==> src/rtl/ahb_slave_frontend.sv <==
// AHB-Lite slave front-end for the AHB-APB bridge.
// Checks each address phase, decodes it to one downstream slot and issues
// one request at a time on a valid/ready channel. The downstream response
// comes back to the bus as OKAY or as a two-cycle ERROR.
`timescale 1ns/1ps
module ahb_slave_frontend #(
    parameter int unsigned       ADDR_W      = 32,
    parameter int unsigned       DATA_W      = 32,
    parameter int unsigned       NUM_SLV     = 4,
    parameter int unsigned       SLV_SHIFT   = 12,
    parameter logic [ADDR_W-1:0] BASE_ADDR   = 'h8000_0000,
    parameter bit                CHECK_BURST = 1'b1
) (
    input  logic               clock,
    input  logic               Hresetn,
    input  logic [ADDR_W-1:0]  Haddr,
    input  logic [DATA_W-1:0]  Hwdata,
    input  logic [2:0]         Hsize,
    input  logic [2:0]         Hburst,
    input  logic [1:0]         Htrans,
    input  logic               Hwrite,
    input  logic               Hreadyin,
    output logic               Hreadyout,
    output logic [1:0]         Hresp,
    output logic [DATA_W-1:0]  Hrdata,
    output logic               req_valid,
    input  logic               req_ready,
    output logic               req_write,
    output logic [ADDR_W-1:0]  req_addr,
    output logic [DATA_W-1:0]  req_wdata,
    output logic [2:0]         req_size,
    output logic [NUM_SLV-1:0] req_sel,
    input  logic               rsp_valid,
    input  logic [DATA_W-1:0]  rsp_rdata,
    input  logic               rsp_err
);

    localparam int unsigned SEL_W    = $clog2(NUM_SLV);
    localparam int unsigned TOP_LSB  = SLV_SHIFT + SEL_W;
    localparam int unsigned MAX_SIZE = $clog2(DATA_W / 8);

    localparam logic [1:0] TR_NONSEQ = 2'b10;
    localparam logic [1:0] TR_SEQ    = 2'b11;
    localparam logic [2:0] HB_SINGLE = 3'd0;
    localparam logic [2:0] HB_INCR   = 3'd1;

    typedef enum logic [2:0] {
        ST_IDLE, ST_DATA, ST_REQ, ST_WAIT, ST_DONE, ST_ERR1, ST_ERR2
    } state_t;

    state_t state, state_n;

    // burst tracker
    logic              trk_active;
    logic [2:0]        trk_burst;
    logic [4:0]        trk_left;
    logic [ADDR_W-1:0] trk_next;

    logic              is_seq, take, in_range, size_bad, misaligned, seq_bad, xfer_err;
    logic [ADDR_W-1:0] size_mask, wrap_mask, incr, sum, next_addr;
    logic [2:0]        burst_sel;
    logic              is_wrap;
    logic [3:0]        wrap_sh;
    logic [4:0]        burst_len;

    // Address-phase qualification and legality checks
    always_comb begin
        is_seq     = (Htrans == TR_SEQ);
        take       = Hreadyin && (Htrans == TR_NONSEQ || is_seq) &&
                     (state == ST_IDLE || state == ST_DONE);
        in_range   = (Haddr[ADDR_W-1:TOP_LSB] == BASE_ADDR[ADDR_W-1:TOP_LSB]);
        size_bad   = (Hsize > 3'(MAX_SIZE));
        size_mask  = ~({ADDR_W{1'b1}} << Hsize);
        misaligned = |(Haddr & size_mask);
        seq_bad    = is_seq && (!trk_active || (CHECK_BURST && (Haddr != trk_next)));
        xfer_err   = !in_range || size_bad || misaligned || seq_bad;
    end

    // Next expected burst address; SEQ beats follow the burst type captured at NONSEQ
    always_comb begin
        burst_sel = is_seq ? trk_burst : Hburst;
        is_wrap   = !burst_sel[0] && (burst_sel[2:1] != 2'b00);
        incr      = {{(ADDR_W-1){1'b0}}, 1'b1} << Hsize;
        sum       = Haddr + incr;
        wrap_sh   = {1'b0, Hsize} + {2'b00, burst_sel[2:1]} + 4'd1;
        wrap_mask = ~({ADDR_W{1'b1}} << wrap_sh);
        next_addr = is_wrap ? ((Haddr & ~wrap_mask) | (sum & wrap_mask)) : sum;
        case (Hburst[2:1])
            2'b01:   burst_len = 5'd4;
            2'b10:   burst_len = 5'd8;
            2'b11:   burst_len = 5'd16;
            default: burst_len = 5'd1;
        endcase
    end

    // Burst tracker: started by NONSEQ, advanced by SEQ, held by BUSY/IDLE
    always_ff @(posedge clock or negedge Hresetn) begin
        if (!Hresetn) begin
            trk_active <= 1'b0;
            trk_burst  <= '0;
            trk_left   <= '0;
            trk_next   <= '0;
        end else if (state == ST_ERR2) begin
            trk_active <= 1'b0;
            trk_left   <= '0;
        end else if (take && !xfer_err) begin
            trk_next <= next_addr;
            if (!is_seq) begin
                trk_burst  <= Hburst;
                trk_left   <= burst_len - 5'd1;
                trk_active <= (Hburst != HB_SINGLE);
            end else if (trk_burst != HB_INCR) begin
                // INCR never counts down; fixed-length bursts end after the last beat
                trk_left   <= trk_left - 5'd1;
                trk_active <= (trk_left != 5'd1);
            end
        end
    end

    // Request latches and registered read data
    always_ff @(posedge clock or negedge Hresetn) begin
        if (!Hresetn) begin
            req_addr  <= '0;
            req_write <= 1'b0;
            req_size  <= '0;
            req_sel   <= '0;
            req_wdata <= '0;
            Hrdata    <= '0;
        end else begin
            if (take && !xfer_err) begin
                req_addr  <= Haddr;
                req_write <= Hwrite;
                req_size  <= Hsize;
                req_sel   <= {{(NUM_SLV-1){1'b0}}, 1'b1} << Haddr[SLV_SHIFT +: SEL_W];
            end
            if (state == ST_DATA) begin
                req_wdata <= req_write ? Hwdata : '0;
            end
            if (state == ST_WAIT && rsp_valid && !rsp_err && !req_write) begin
                Hrdata <= rsp_rdata;
            end
        end
    end

    // State register
    always_ff @(posedge clock or negedge Hresetn) begin
        if (!Hresetn) begin
            state <= ST_IDLE;
        end else begin
            state <= state_n;
        end
    end

    // Next-state and bus/request outputs
    always_comb begin
        state_n   = state;
        Hreadyout = 1'b1;
        Hresp     = 2'b00;
        req_valid = 1'b0;
        case (state)
            ST_IDLE, ST_DONE: begin
                if (take) begin
                    state_n = xfer_err ? ST_ERR1 : ST_DATA;
                end else begin
                    state_n = ST_IDLE;
                end
            end
            ST_DATA: begin
                Hreadyout = 1'b0;
                state_n   = ST_REQ;
            end
            ST_REQ: begin
                Hreadyout = 1'b0;
                req_valid = 1'b1;
                if (req_ready) begin
                    state_n = ST_WAIT;
                end
            end
            ST_WAIT: begin
                Hreadyout = 1'b0;
                if (rsp_valid) begin
                    state_n = rsp_err ? ST_ERR1 : ST_DONE;
                end
            end
            ST_ERR1: begin
                Hreadyout = 1'b0;
                Hresp     = 2'b01;
                state_n   = ST_ERR2;
            end
            ST_ERR2: begin
                // address phase presented alongside the second ERROR cycle is dropped
                Hresp   = 2'b01;
                state_n = ST_IDLE;
            end
            default: state_n = ST_IDLE;
        endcase
    end

endmodule

==> config.mk <==
export PLATFORM = ihp-sg13g2
export DESIGN_NAME = ahb_slave_frontend
export DESIGN_NICKNAME = d
export VERILOG_FILES = /design/src/rtl/ahb_slave_frontend.sv
export SDC_FILE = /design/constraint.sdc
export NUM_CORES = 1
export LEC_CHECK = 0
export ABC_AREA = 1
export BUFFER_PORTS_ARGS = -buffer_cell sg13g2_buf_2
export CORE_MARGIN = 25
export CORE_UTILIZATION = 58
export CTS_BUF_LIST = sg13g2_buf_2
export CTS_CLUSTER_DIAMETER = 80
export DETAILED_ROUTE_END_ITERATION = 6
export PLACE_DENSITY = 0.93
export SLEW_MARGIN = 20
export SYNTH_ARGS = -nofsm -noshare
export SYNTH_HDL_FRONTEND = slang
export SYNTH_SLANG_ARGS = --single-unit
==> constraint.sdc <==
create_clock -name clock -period 2.9 [get_ports clock]
set_clock_uncertainty 0.2 [all_clocks]
set_input_delay 0.145 -clock clock [delete_from_list [all_inputs] [get_ports clock]]
set_output_delay 0.145 -clock clock [all_outputs]
set_load 0.005 [all_outputs]
==> flow_summary.json, run 1 <==
{
  "antenna_left": 0,
  "num_rows": 39,
  "synth-seq-cells": 148,
  "hp-class": "input pin to flip-flop",
  "syn_area_um2": 12900,
  "yosysSeqAreaShare_pct": 56.0,
  "final_max_slew_viol_count": 0,
  "max_freq_mhz": 359,
  "rsz0062_at_grt": "no",
  "endpoint_kind": "flip-flop",
  "synth.avg_cell_area_um2": 16.5,
  "gp_congestion": 0.629,
  "hold_violations": 0,
  "synth_cell_types": 35,
  "totalWireLength_um": 41400,
  "cts_sinks": 148,
  "cts_tree": "built",
  "wire_per_inst_um": 34.0,
  "dp_hpwl_um": 26100,
  "power_switching_mw": 1.26,
  "utilization_pct": 80.1,
  "synth_warnings": 1,
  "cts_made_buffers": 49,
  "taps": 0,
  "start_util_pct": 59.0,
  "tightest_slew_ps": 518,
  "die_y_um": 199,
  "power_density_nw_per_um2": 294,
  "start_kind": "input pin",
  "cts.path.max_buffers": 3,
  "netSwitchingFraction_pct": 24.4,
  "violations": "fanout limit",
  "fin_ws_ps": 112,
  "synth_nets": 895,
  "setup_viol": 0,
  "syn_inst": 784,
  "clk_pin_slew_worst_paths_ps": 100,
  "cp_max_fo": 8,
  "pwr-share-clk_pct": 18.2,
  "drtPass1Iterations": 4,
  "num_antenna_cells": 0,
  "maxCapViolations": 0,
  "io_buffers": 217,
  "p_int_mw": 3.90,
  "pwr-share-comb_pct": 20.2,
  "worstPathRequired_ps": 3020,
  "pwr-share-seq_pct": 61.6,
  "io_pins": 219,
  "p_leak_nw": 433,
  "chipWidth_um": 199,
  "antenna_found_initial": 0,
  "grt_max_degree": 17,
  "area_growth_pct": 35.7,
  "fin_crit_sh_pct": 96.1,
  "dr_total_vias": 7965,
  "timing.slew.headroom_pct": 79.3,
  "final_nets": 1320,
  "grt-ovfl-total": 0,
  "drcViolationCount": 0,
  "grt_pass1_wl_um": 58800,
  "drv_fanout": 1,
  "viasPerCell": 6.53,
  "ir_worst_vdd_v": 0.00349,
  "grt_pass1_vias": 7625,
  "layout_min_cycle_time_ps": 2790,
  "finalSetupTns_ps": 0,
  "core_area_um2": 21900,
  "clock_latency_ps": 460,
  "status": "complete, but fails checks",
  "grt.total_usage_pct": 13.2,
  "ctsRootBufferMaster": "buf_2",
  "drt_iter0_drc": 735,
  "pre_cts_ws_ps": 808,
  "critPathKind": "input pin to flip-flop",
  "critPathArrivalTime_ps": 2900,
  "die_area_um2": 39800,
  "cts-htree-levels": 5,
  "synthFlopType": "dfrbpq_1",
  "drive_above_1_share_pct": 24.2
}
-- cells by family (layout without fill, tap and decap cells) --
kind of cell	count (synthesis)	count (layout)	synth area share [%]
xor+xnor	16	16	1.79
buf+inv	150	585	7.95
mux	33	33	4.63
flops	148	148	56.0
simple gates	318	318	20.7
other cells	1	1	0.0561
compound gates	118	118	8.81
-- metrics by stage --
stage                     cells  hold WS [ps]  instance area (um2)  power (mW)
after floorplan             784          26.5                12900        3.57
after global placement     1029          64.9                15000        3.95
after detailed placement   1029          65.8                15000        3.99
after CTS                  1211          6.98                17500        4.97
after global routing       1219         -4.53                17600        5.31
final                      1219          49.3                17600        5.16
-- placed cells by master, fill, tap and decap left out, types with 4 or more instances in the layout --
| cell | Yosys | layout |
|---|---|---|
| nand2b_1 | 7 | 7 |
| inv_2 | 6 | 6 |
| buf_1 | 23 | 61 |
| a221oi_1 | 4 | 4 |
| nand2_2 | 11 | 11 |
| nor2_1 | 59 | 57 |
| inv_1 | 113 | 125 |
| nand3_1 | 57 | 57 |
| nor3_1 | 7 | 7 |
| nor2_2 | 2 | 4 |
| nand2_1 | 110 | 110 |
| xnor2_1 | 15 | 15 |
| o21ai_1 | 74 | 74 |
| a21o_1 | 6 | 6 |
| nor4_1 | 11 | 11 |
| nor2b_1 | 29 | 29 |
| dlygate4sd3_1 | 0 | 124 |
| a21oi_1 | 21 | 21 |
| dfrbpq_1 | 148 | 148 |
| mux2_1 | 33 | 33 |
| nand4_1 | 16 | 16 |
| a22oi_1 | 12 | 12 |
| buf_2 | 1 | 268 |
-- power groups by stage --
stage	Sequential (mW)	Clock, mW	Combinational, mW
after floorplan	3.18	0	0.389
after global placement	3.18	0	0.772
after detailed placement	3.20	0	0.792
after CTS	3.16	0.856	0.954
after global routing	3.19	1.02	1.11
final	3.18	0.939	1.04
-- metal layers --
layer	global-route usage [%]	vias up	wire, um
Metal2	32.3	3749	19000
Metal1	-	3534	-
Metal3	20.7	638	18300
Metal4	1.15	44	3790
Metal5	0.177	-	306
-- state kept, by name (all words and copies together) (netlist names) --
register and flops:
Hrdata 32, req_addr 32, req_sel 4, req_size 3
req_wdata 32, req_write 1, state 3, trk_active 1
trk_burst 3, trk_left 5, trk_next 32
-- Yosys cell counts (all sizes together), types with 3 or more instances --
cell type,number,area share (%)
a22oi,12,1.0
nor2b,31,2.2
inv,120,5.2
nor2,61,3.5
a21o,6,0.59
a21oi,22,1.6
nand3,57,4.0
a221oi,4,0.45
dfrbpq,148,56
nand2,121,7.1
nand4,16,1.3
buf,30,2.7
xnor2,15,1.7
nor4,11,0.93
mux2,33,4.6
nand3b,3,0.29
nand2b,8,0.60
nor3,8,0.62
o21ai,74,5.2
-- repair_timing --
item                                   CTS  global route
setup buffers                            0             5
setup endpoints to repair                0             2
resized for setup                        0             3
endpoints found under the hold margin  149             3
hold buffers                           121             4
-- worst max-delay path, cell delays in order --
cell and delay (ps):
dlygate4sd3_1 360, buf_2 90, nor4_1 140, dlygate4sd3_1 410, nand3_1 70, nor4_1 130, dlygate4sd3_1 420, nand2_1 90
nor2_2 140, buf_1 200, buf_1 160, nand2_1 70, o21ai_1 80, dlygate4sd3_1 380
-- area by class of cell --
cell class | instances | area [um2]
multi-input combinational | 485 | 4660
sequential | 148 | 7250
clock buffer | 49 | 445
tie | 1 | 7.26
timing repair buffer | 404 | 4450
fill | 772 | 4370
clock inverter | 12 | 65.3
inverter | 120 | 677
-- worst paths after layout --
path,depth (start not counted),endpoint,slack [ps],startpoint
worst min register to register,1,req_addr[23],80,req_addr[23]
worst max register to register,10,trk_next[11],120,state[0]
min in group asynchronous,3,trk_left[0],270,Hresetn
max in group asynchronous,5,req_wdata[20],1550,Hresetn
worst max-delay path,14,trk_next[5],110,Haddr[20]
worst min-delay path,3,Hrdata[14],50,rsp_rdata[14]
Note: power is estimated with default switching activity, not from simulation.
==> inputs of run 2 (changes only) <==
Settings changed: CORE_ASPECT_RATIO set to 0.7.
==> run 2 against run 1 <==
Combinational power fell by 8%. Non-clock buffer count down 8. Fmax down 2.0%. The run still ends with fanout limit unresolved. Critical endpoint is now trk_next[11]. Final cell count decreased by 0.66%. Highest routed layer unchanged. Global-route usage down 1.0 points.
==> flow_summary.json, run 2 (same netlist as run 1, synthesis figures left out) <==
{
  "status": "complete, but fails checks",
  "violations": "fanout limit",
  "antenna_left": 0,
  "antenna_found_initial": 0,
  "placed_area_um2": 15000,
  "hold_violations": 0,
  "critPathArrivalTime_ps": 2960,
  "ir_worst_vdd_v": 0.00573,
  "layout_commonest_cell": "buf_2",
  "cts-htree-levels": 5,
  "timing.slew.headroom_pct": 83.2,
  "dp.cells": 1031,
  "max_freq_mhz": 352,
  "clock_latency_ps": 430,
  "grt_pass1_wl_um": 55200,
  "core_area_um2": 21500,
  "seqCellArea_um2": 7250,
  "drtPass1Iterations": 4,
  "n_fill_cell": 770,
  "wire_per_inst_um": 30.7,
  "ctsRootBufferMaster": "buf_2",
  "cp_max_fo": 7,
  "drt_iter0_drc": 658,
  "fin_area_um2": 17500,
  "totalWireLength_um": 37200,
  "path_cells": "dlygate4sd3_1 -> buf_2 -> nor2_2 -> dlygate4sd3_1 -> a21oi_1 -> inv_1 -> nand4_1 -> nor4_1 -> nand3_1 -> buf_1 -> nor2_1 -> nand2_1 -> dlygate4sd3_1 -> nand2_1 -> dlygate4sd3_1",
  "fin_cells": 1211,
  "io_buffers": 217,
  "hp-class": "input pin to flip-flop",
  "start_kind": "input pin",
  "power_density_nw_per_um2": 286,
  "dr_total_vias": 7311,
  "grt.total_usage_pct": 12.2,
  "worstPathRequired_ps": 3010,
  "num_rows": 32,
  "drive_above_1_share_pct": 24.4,
  "cts_made_buffers": 49,
  "layout_min_cycle_time_ps": 2840,
  "area_growth_pct": 35.0,
  "final_cell_mix": "buf_2, dfrbpq_1, inv_1",
  "endpoint_kind": "flip-flop",
  "grt-ovfl-total": 0,
  "cts_tree": "built",
  "grt_max_degree": 17,
  "final_max_slew_viol_count": 0,
  "final_nets": 1312,
  "die_area_um2": 40000,
  "holdWs_ps": 60.5,
  "tightest_slew_ps": 421,
  "maxCapViolations": 0,
  "io_pins": 219,
  "grt_pass1_vias": 7449,
  "start_util_pct": 60.1,
  "fin_crit_sh_pct": 98.1,
  "setup_viol": 0,
  "critPathKind": "input pin to flip-flop",
  "fin_ws_ps": 55.8,
  "dp_hpwl_um": 26100,
  "p_leak_nw": 407,
  "drv_fanout": 1,
  "num_antenna_cells": 0,
  "pre_cts_ws_ps": 704,
  "slowest_stage": "dlygate4sd3_1",
  "viasPerCell": 6.04,
  "drcViolationCount": 0,
  "chipWidth_um": 229,
  "path_common_cell": "dlygate4sd3_1",
  "max_stage_delay_ps": 430,
  "clk_pin_slew_worst_paths_ps": 60,
  "cts_sinks": 148,
  "cts.path.max_buffers": 3,
  "power_mw": 5.00,
  "die_y_um": 175,
  "multi_input_area_um2": 4680,
  "taps": 0,
  "gp_congestion": 0.593
}
==> run 2: cell count changes in the layout (fill, tap and decap cells not counted) <==
cell           previous run  this run
nor2_2                    4         3
buf_1                    61        58
a21oi_1                  21        20
dlygate4sd3_1           124       119
nor2_1                   57        58
nor4_2                    0         1
nor4_1                   11        10
a21oi_2                   1         2
==> run 2: through the flow <==
step	setup TNS (ps)	util [%]
final	0	81.1
after detailed placement	0	69.6
after global routing	-42.8	81.1
after floorplan	0	-
after global placement	0	69.6
after CTS	0	81.0
==> run 2: worst paths after layout <==
path,startpoint,end,cells after the start,slack (ps)
setup / recovery,Hsize[1],trk_next[11],15,60
hold reg to reg,req_addr[28],req_addr[28],1,80
min in group asynchronous,Hresetn,Hrdata[2],3,300
setup reg to reg,state[0],trk_next[11],11,320
max in group asynchronous,Hresetn,req_addr[4],5,1570
hold / removal,Haddr[26],trk_next[31],6,60
==> run 2: critical path: cells and delay by family <==
kind / cells / cell delay [ps]
AOI/OAI and AO/OA: 1 / 120
buffers and inverters: 7 / 1890
and+or+nand+nor: 7 / 800
==> run 2: where the power goes <==
group	internal, mW	switching, mW	total [mW]
clock	0.345	0.517	0.862
combinational	0.501	0.459	0.960
sequential	3.06	0.124	3.18
total	3.90	1.10	5.00
==> run 2: metal layers <==
layer   up-vias  wire length, um  track usage, %
Metal5        -               60               0
Metal4        6             2120            1.03
Metal3      331            16100            18.9
Metal2     3468            19000            30.2
Metal1     3506                -               -
==> run 2: what timing repair did <==
item	in CTS	in global routing
setup endpoints to repair	0	3
hold buffers	119	0
gates resized for setup	0	3
endpoints found under the hold margin	139	0
setup buffers	0	0
==> run 2: final cells by class <==
type / count / share of cell area (%)
multi-input combinational: 485 / 26.8
tie: 1 / 0.0415
timing repair buffer: 396 / 24.9
inverter: 120 / 3.87
clock inverter: 12 / 0.374
sequential: 148 / 41.5
clock buffer: 49 / 2.54
==> inputs of run 3 (changes only) <==
Settings changed: CORE_UTILIZATION 58 to 57, CTS_BUF_LIST sg13g2_buf_2 to unset, PLACE_DENSITY 0.93 to 0.91.
==> run 3 against run 2 <==
The run still ends with fanout limit unresolved. Sequential share of layout area is 1.7 points lower. Combinational power fell by 3.3%. Highest routed layer unchanged. First-iteration DRC count decreased by 8.8%. Largest cell class unchanged.
==> flow_summary.json, run 3 (same netlist as run 1, synthesis figures left out) <==
{
  "antenna_found_initial": 0,
  "layout_commonest_cell": "buf_2",
  "cts_hold_buf": 99,
  "fin_cells": 1193,
  "start_kind": "input pin",
  "setup_viol": 0,
  "start_util_pct": 59.6,
  "status": "complete, but fails checks",
  "layout_min_cycle_time_ps": 2600,
  "area_growth_pct": 40.6,
  "hp-start": "Htrans[1]",
  "drv_fanout": 1,
  "crit_path_start": "Haddr[13]",
  "grt_max_degree": 17,
  "maxCapViolations": 0,
  "holdWs_ps": 34.6,
  "final_max_slew_viol_count": 0,
  "rr_startpoint": "trk_next[13]",
  "drcViolationCount": 0,
  "critPathArrivalTime_ps": 2640,
  "io_pins": 219,
  "max_freq_mhz": 385,
  "gp_congestion": 0.576,
  "n_fill_cell": 730,
  "grt_pass1_vias": 7414,
  "netSwitchingFraction_pct": 20.5,
  "grt_pass1_wl_um": 57000,
  "die_area_um2": 40500,
  "p_int_mw": 5.19,
  "wire_per_inst_um": 32.4,
  "cts_resized": 0,
  "drt_iter0_drc": 600,
  "power_switching_mw": 1.34,
  "seqCellArea_um2": 7250,
  "final_nets": 1294,
  "drive_above_1_share_pct": 24.4,
  "dr_wl_metal4_um": 2500,
  "pre_cts_ws_ps": 614,
  "num_antenna_cells": 0,
  "hold_violations": 0,
  "fin_ws_ps": 304,
  "power_density_nw_per_um2": 359,
  "totalWireLength_um": 38700,
  "p_leak_nw": 400,
  "cts_made_buffers": 49,
  "endpoint_kind": "flip-flop",
  "ir_worst_vdd_v": 0.00434,
  "cp_max_fo": 8,
  "violations": "fanout limit",
  "ctsRootBufferMaster": "buf_8",
  "timing.slew.headroom_pct": 83.4,
  "pwr-share-clk_pct": 36.7,
  "dr_total_vias": 7378,
  "dp_hpwl_um": 25900,
  "grt-ovfl-total": 0,
  "chipWidth_um": 230,
  "drtPass1Iterations": 4,
  "cts_sinks": 148,
  "clock_latency_ps": 360,
  "finalSetupTns_ps": 0,
  "worstPathRequired_ps": 2950,
  "multi_input_area_um2": 4660,
  "pwr-share-seq_pct": 49.1,
  "cts.path.max_buffers": 3,
  "wl_metal3_um": 16100,
  "final_cell_mix": "buf_2, dfrbpq_1, inv_1",
  "rsz0062_at_grt": "no",
  "grt.total_usage_pct": 12.5,
  "core_area_um2": 21700,
  "routed.top_layer": "Metal5",
  "pwr-share-comb_pct": 14.2,
  "wl_metal2_um": 19900,
  "antenna_left": 0,
  "viasPerCell": 6.18,
  "clk_pin_slew_worst_paths_ps": 30,
  "io_buffers": 217,
  "num_rows": 32,
  "tightest_slew_ps": 415,
  "taps": 0,
  "cts_tree": "built",
  "post-cts-setup-buffer-count": 0,
  "critPathKind": "input pin to flip-flop",
  "fin_crit_sh_pct": 89.5,
  "cts-htree-levels": 5,
  "dp.cells": 1033,
  "die_y_um": 176,
  "hp-class": "input pin to flip-flop"
}
run 3: cell count changes in the layout (fill, tap and decap cells not counted), sizes merged:
cell | before | now
dlygate4sd3 | 119 | 99
buf | 326 | 328
run 3: per-stage QoR:
stage	cell area (um2)	power, mW	utilization (%)
after floorplan	12900	3.57	-
after global placement	15000	3.96	69.1
after detailed placement	15000	4.00	69.1
after CTS	18200	6.48	83.8
after global routing	18200	6.74	83.8
final	18200	6.53	83.8
run 3: cell type report:
cell class,count,area share (%)
Timing Repair Buffer,378,22.2
Clock buffer,49,8.27
Multi-Input combinational cell,485,25.6
Tie cell,1,0.0399
Inverter,120,3.72
Clock inverter,12,0.359
Sequential cell,148,39.8
run 3: path summary, 6_finish.rpt:
check | end | slack (ps) | cells past startpoint
worst max-delay path | req_sel[1] | 300 | 15
worst min-delay path | trk_active | 30 | 6
worst max register to register | req_sel[1] | 400 | 13
worst min register to register | req_addr[27] | 80 | 1
max in group asynchronous | req_addr[14] | 1300 | 6
min in group asynchronous | Hrdata[8] | 340 | 3
run 3: power groups by stage:
stage | clock [mW] | combinational (mW) | sequential [mW]
after floorplan | 0 | 0.389 | 3.18
after global placement | 0 | 0.767 | 3.19
after detailed placement | 0 | 0.796 | 3.20
after CTS | 2.38 | 0.900 | 3.19
after global routing | 2.51 | 1.01 | 3.23
final | 2.40 | 0.928 | 3.21
run 3: layer usage:
| layer | vias to the layer above | GRT usage [%] |
|---|---|---|
| Metal3 | 419 | 18.8 |
| Metal2 | 3461 | 31.9 |
| Metal5 | - | 0 |
| Metal4 | 16 | 0.926 |
| Metal1 | 3482 | - |
run 3: critical path, stage by stage:
cell and delay, ps:
dlygate4sd3_1 370, buf_2 110, xnor2_1 160, nand3_1 130
nor4_1 130, nand2_1 80, nor2_1 70, nand3_1 80
nand2_1 90, nand2_1 80, nor2_1 270, buf_1 260
nand2_1 160, o21ai_1 110, dlygate4sd3_1 380
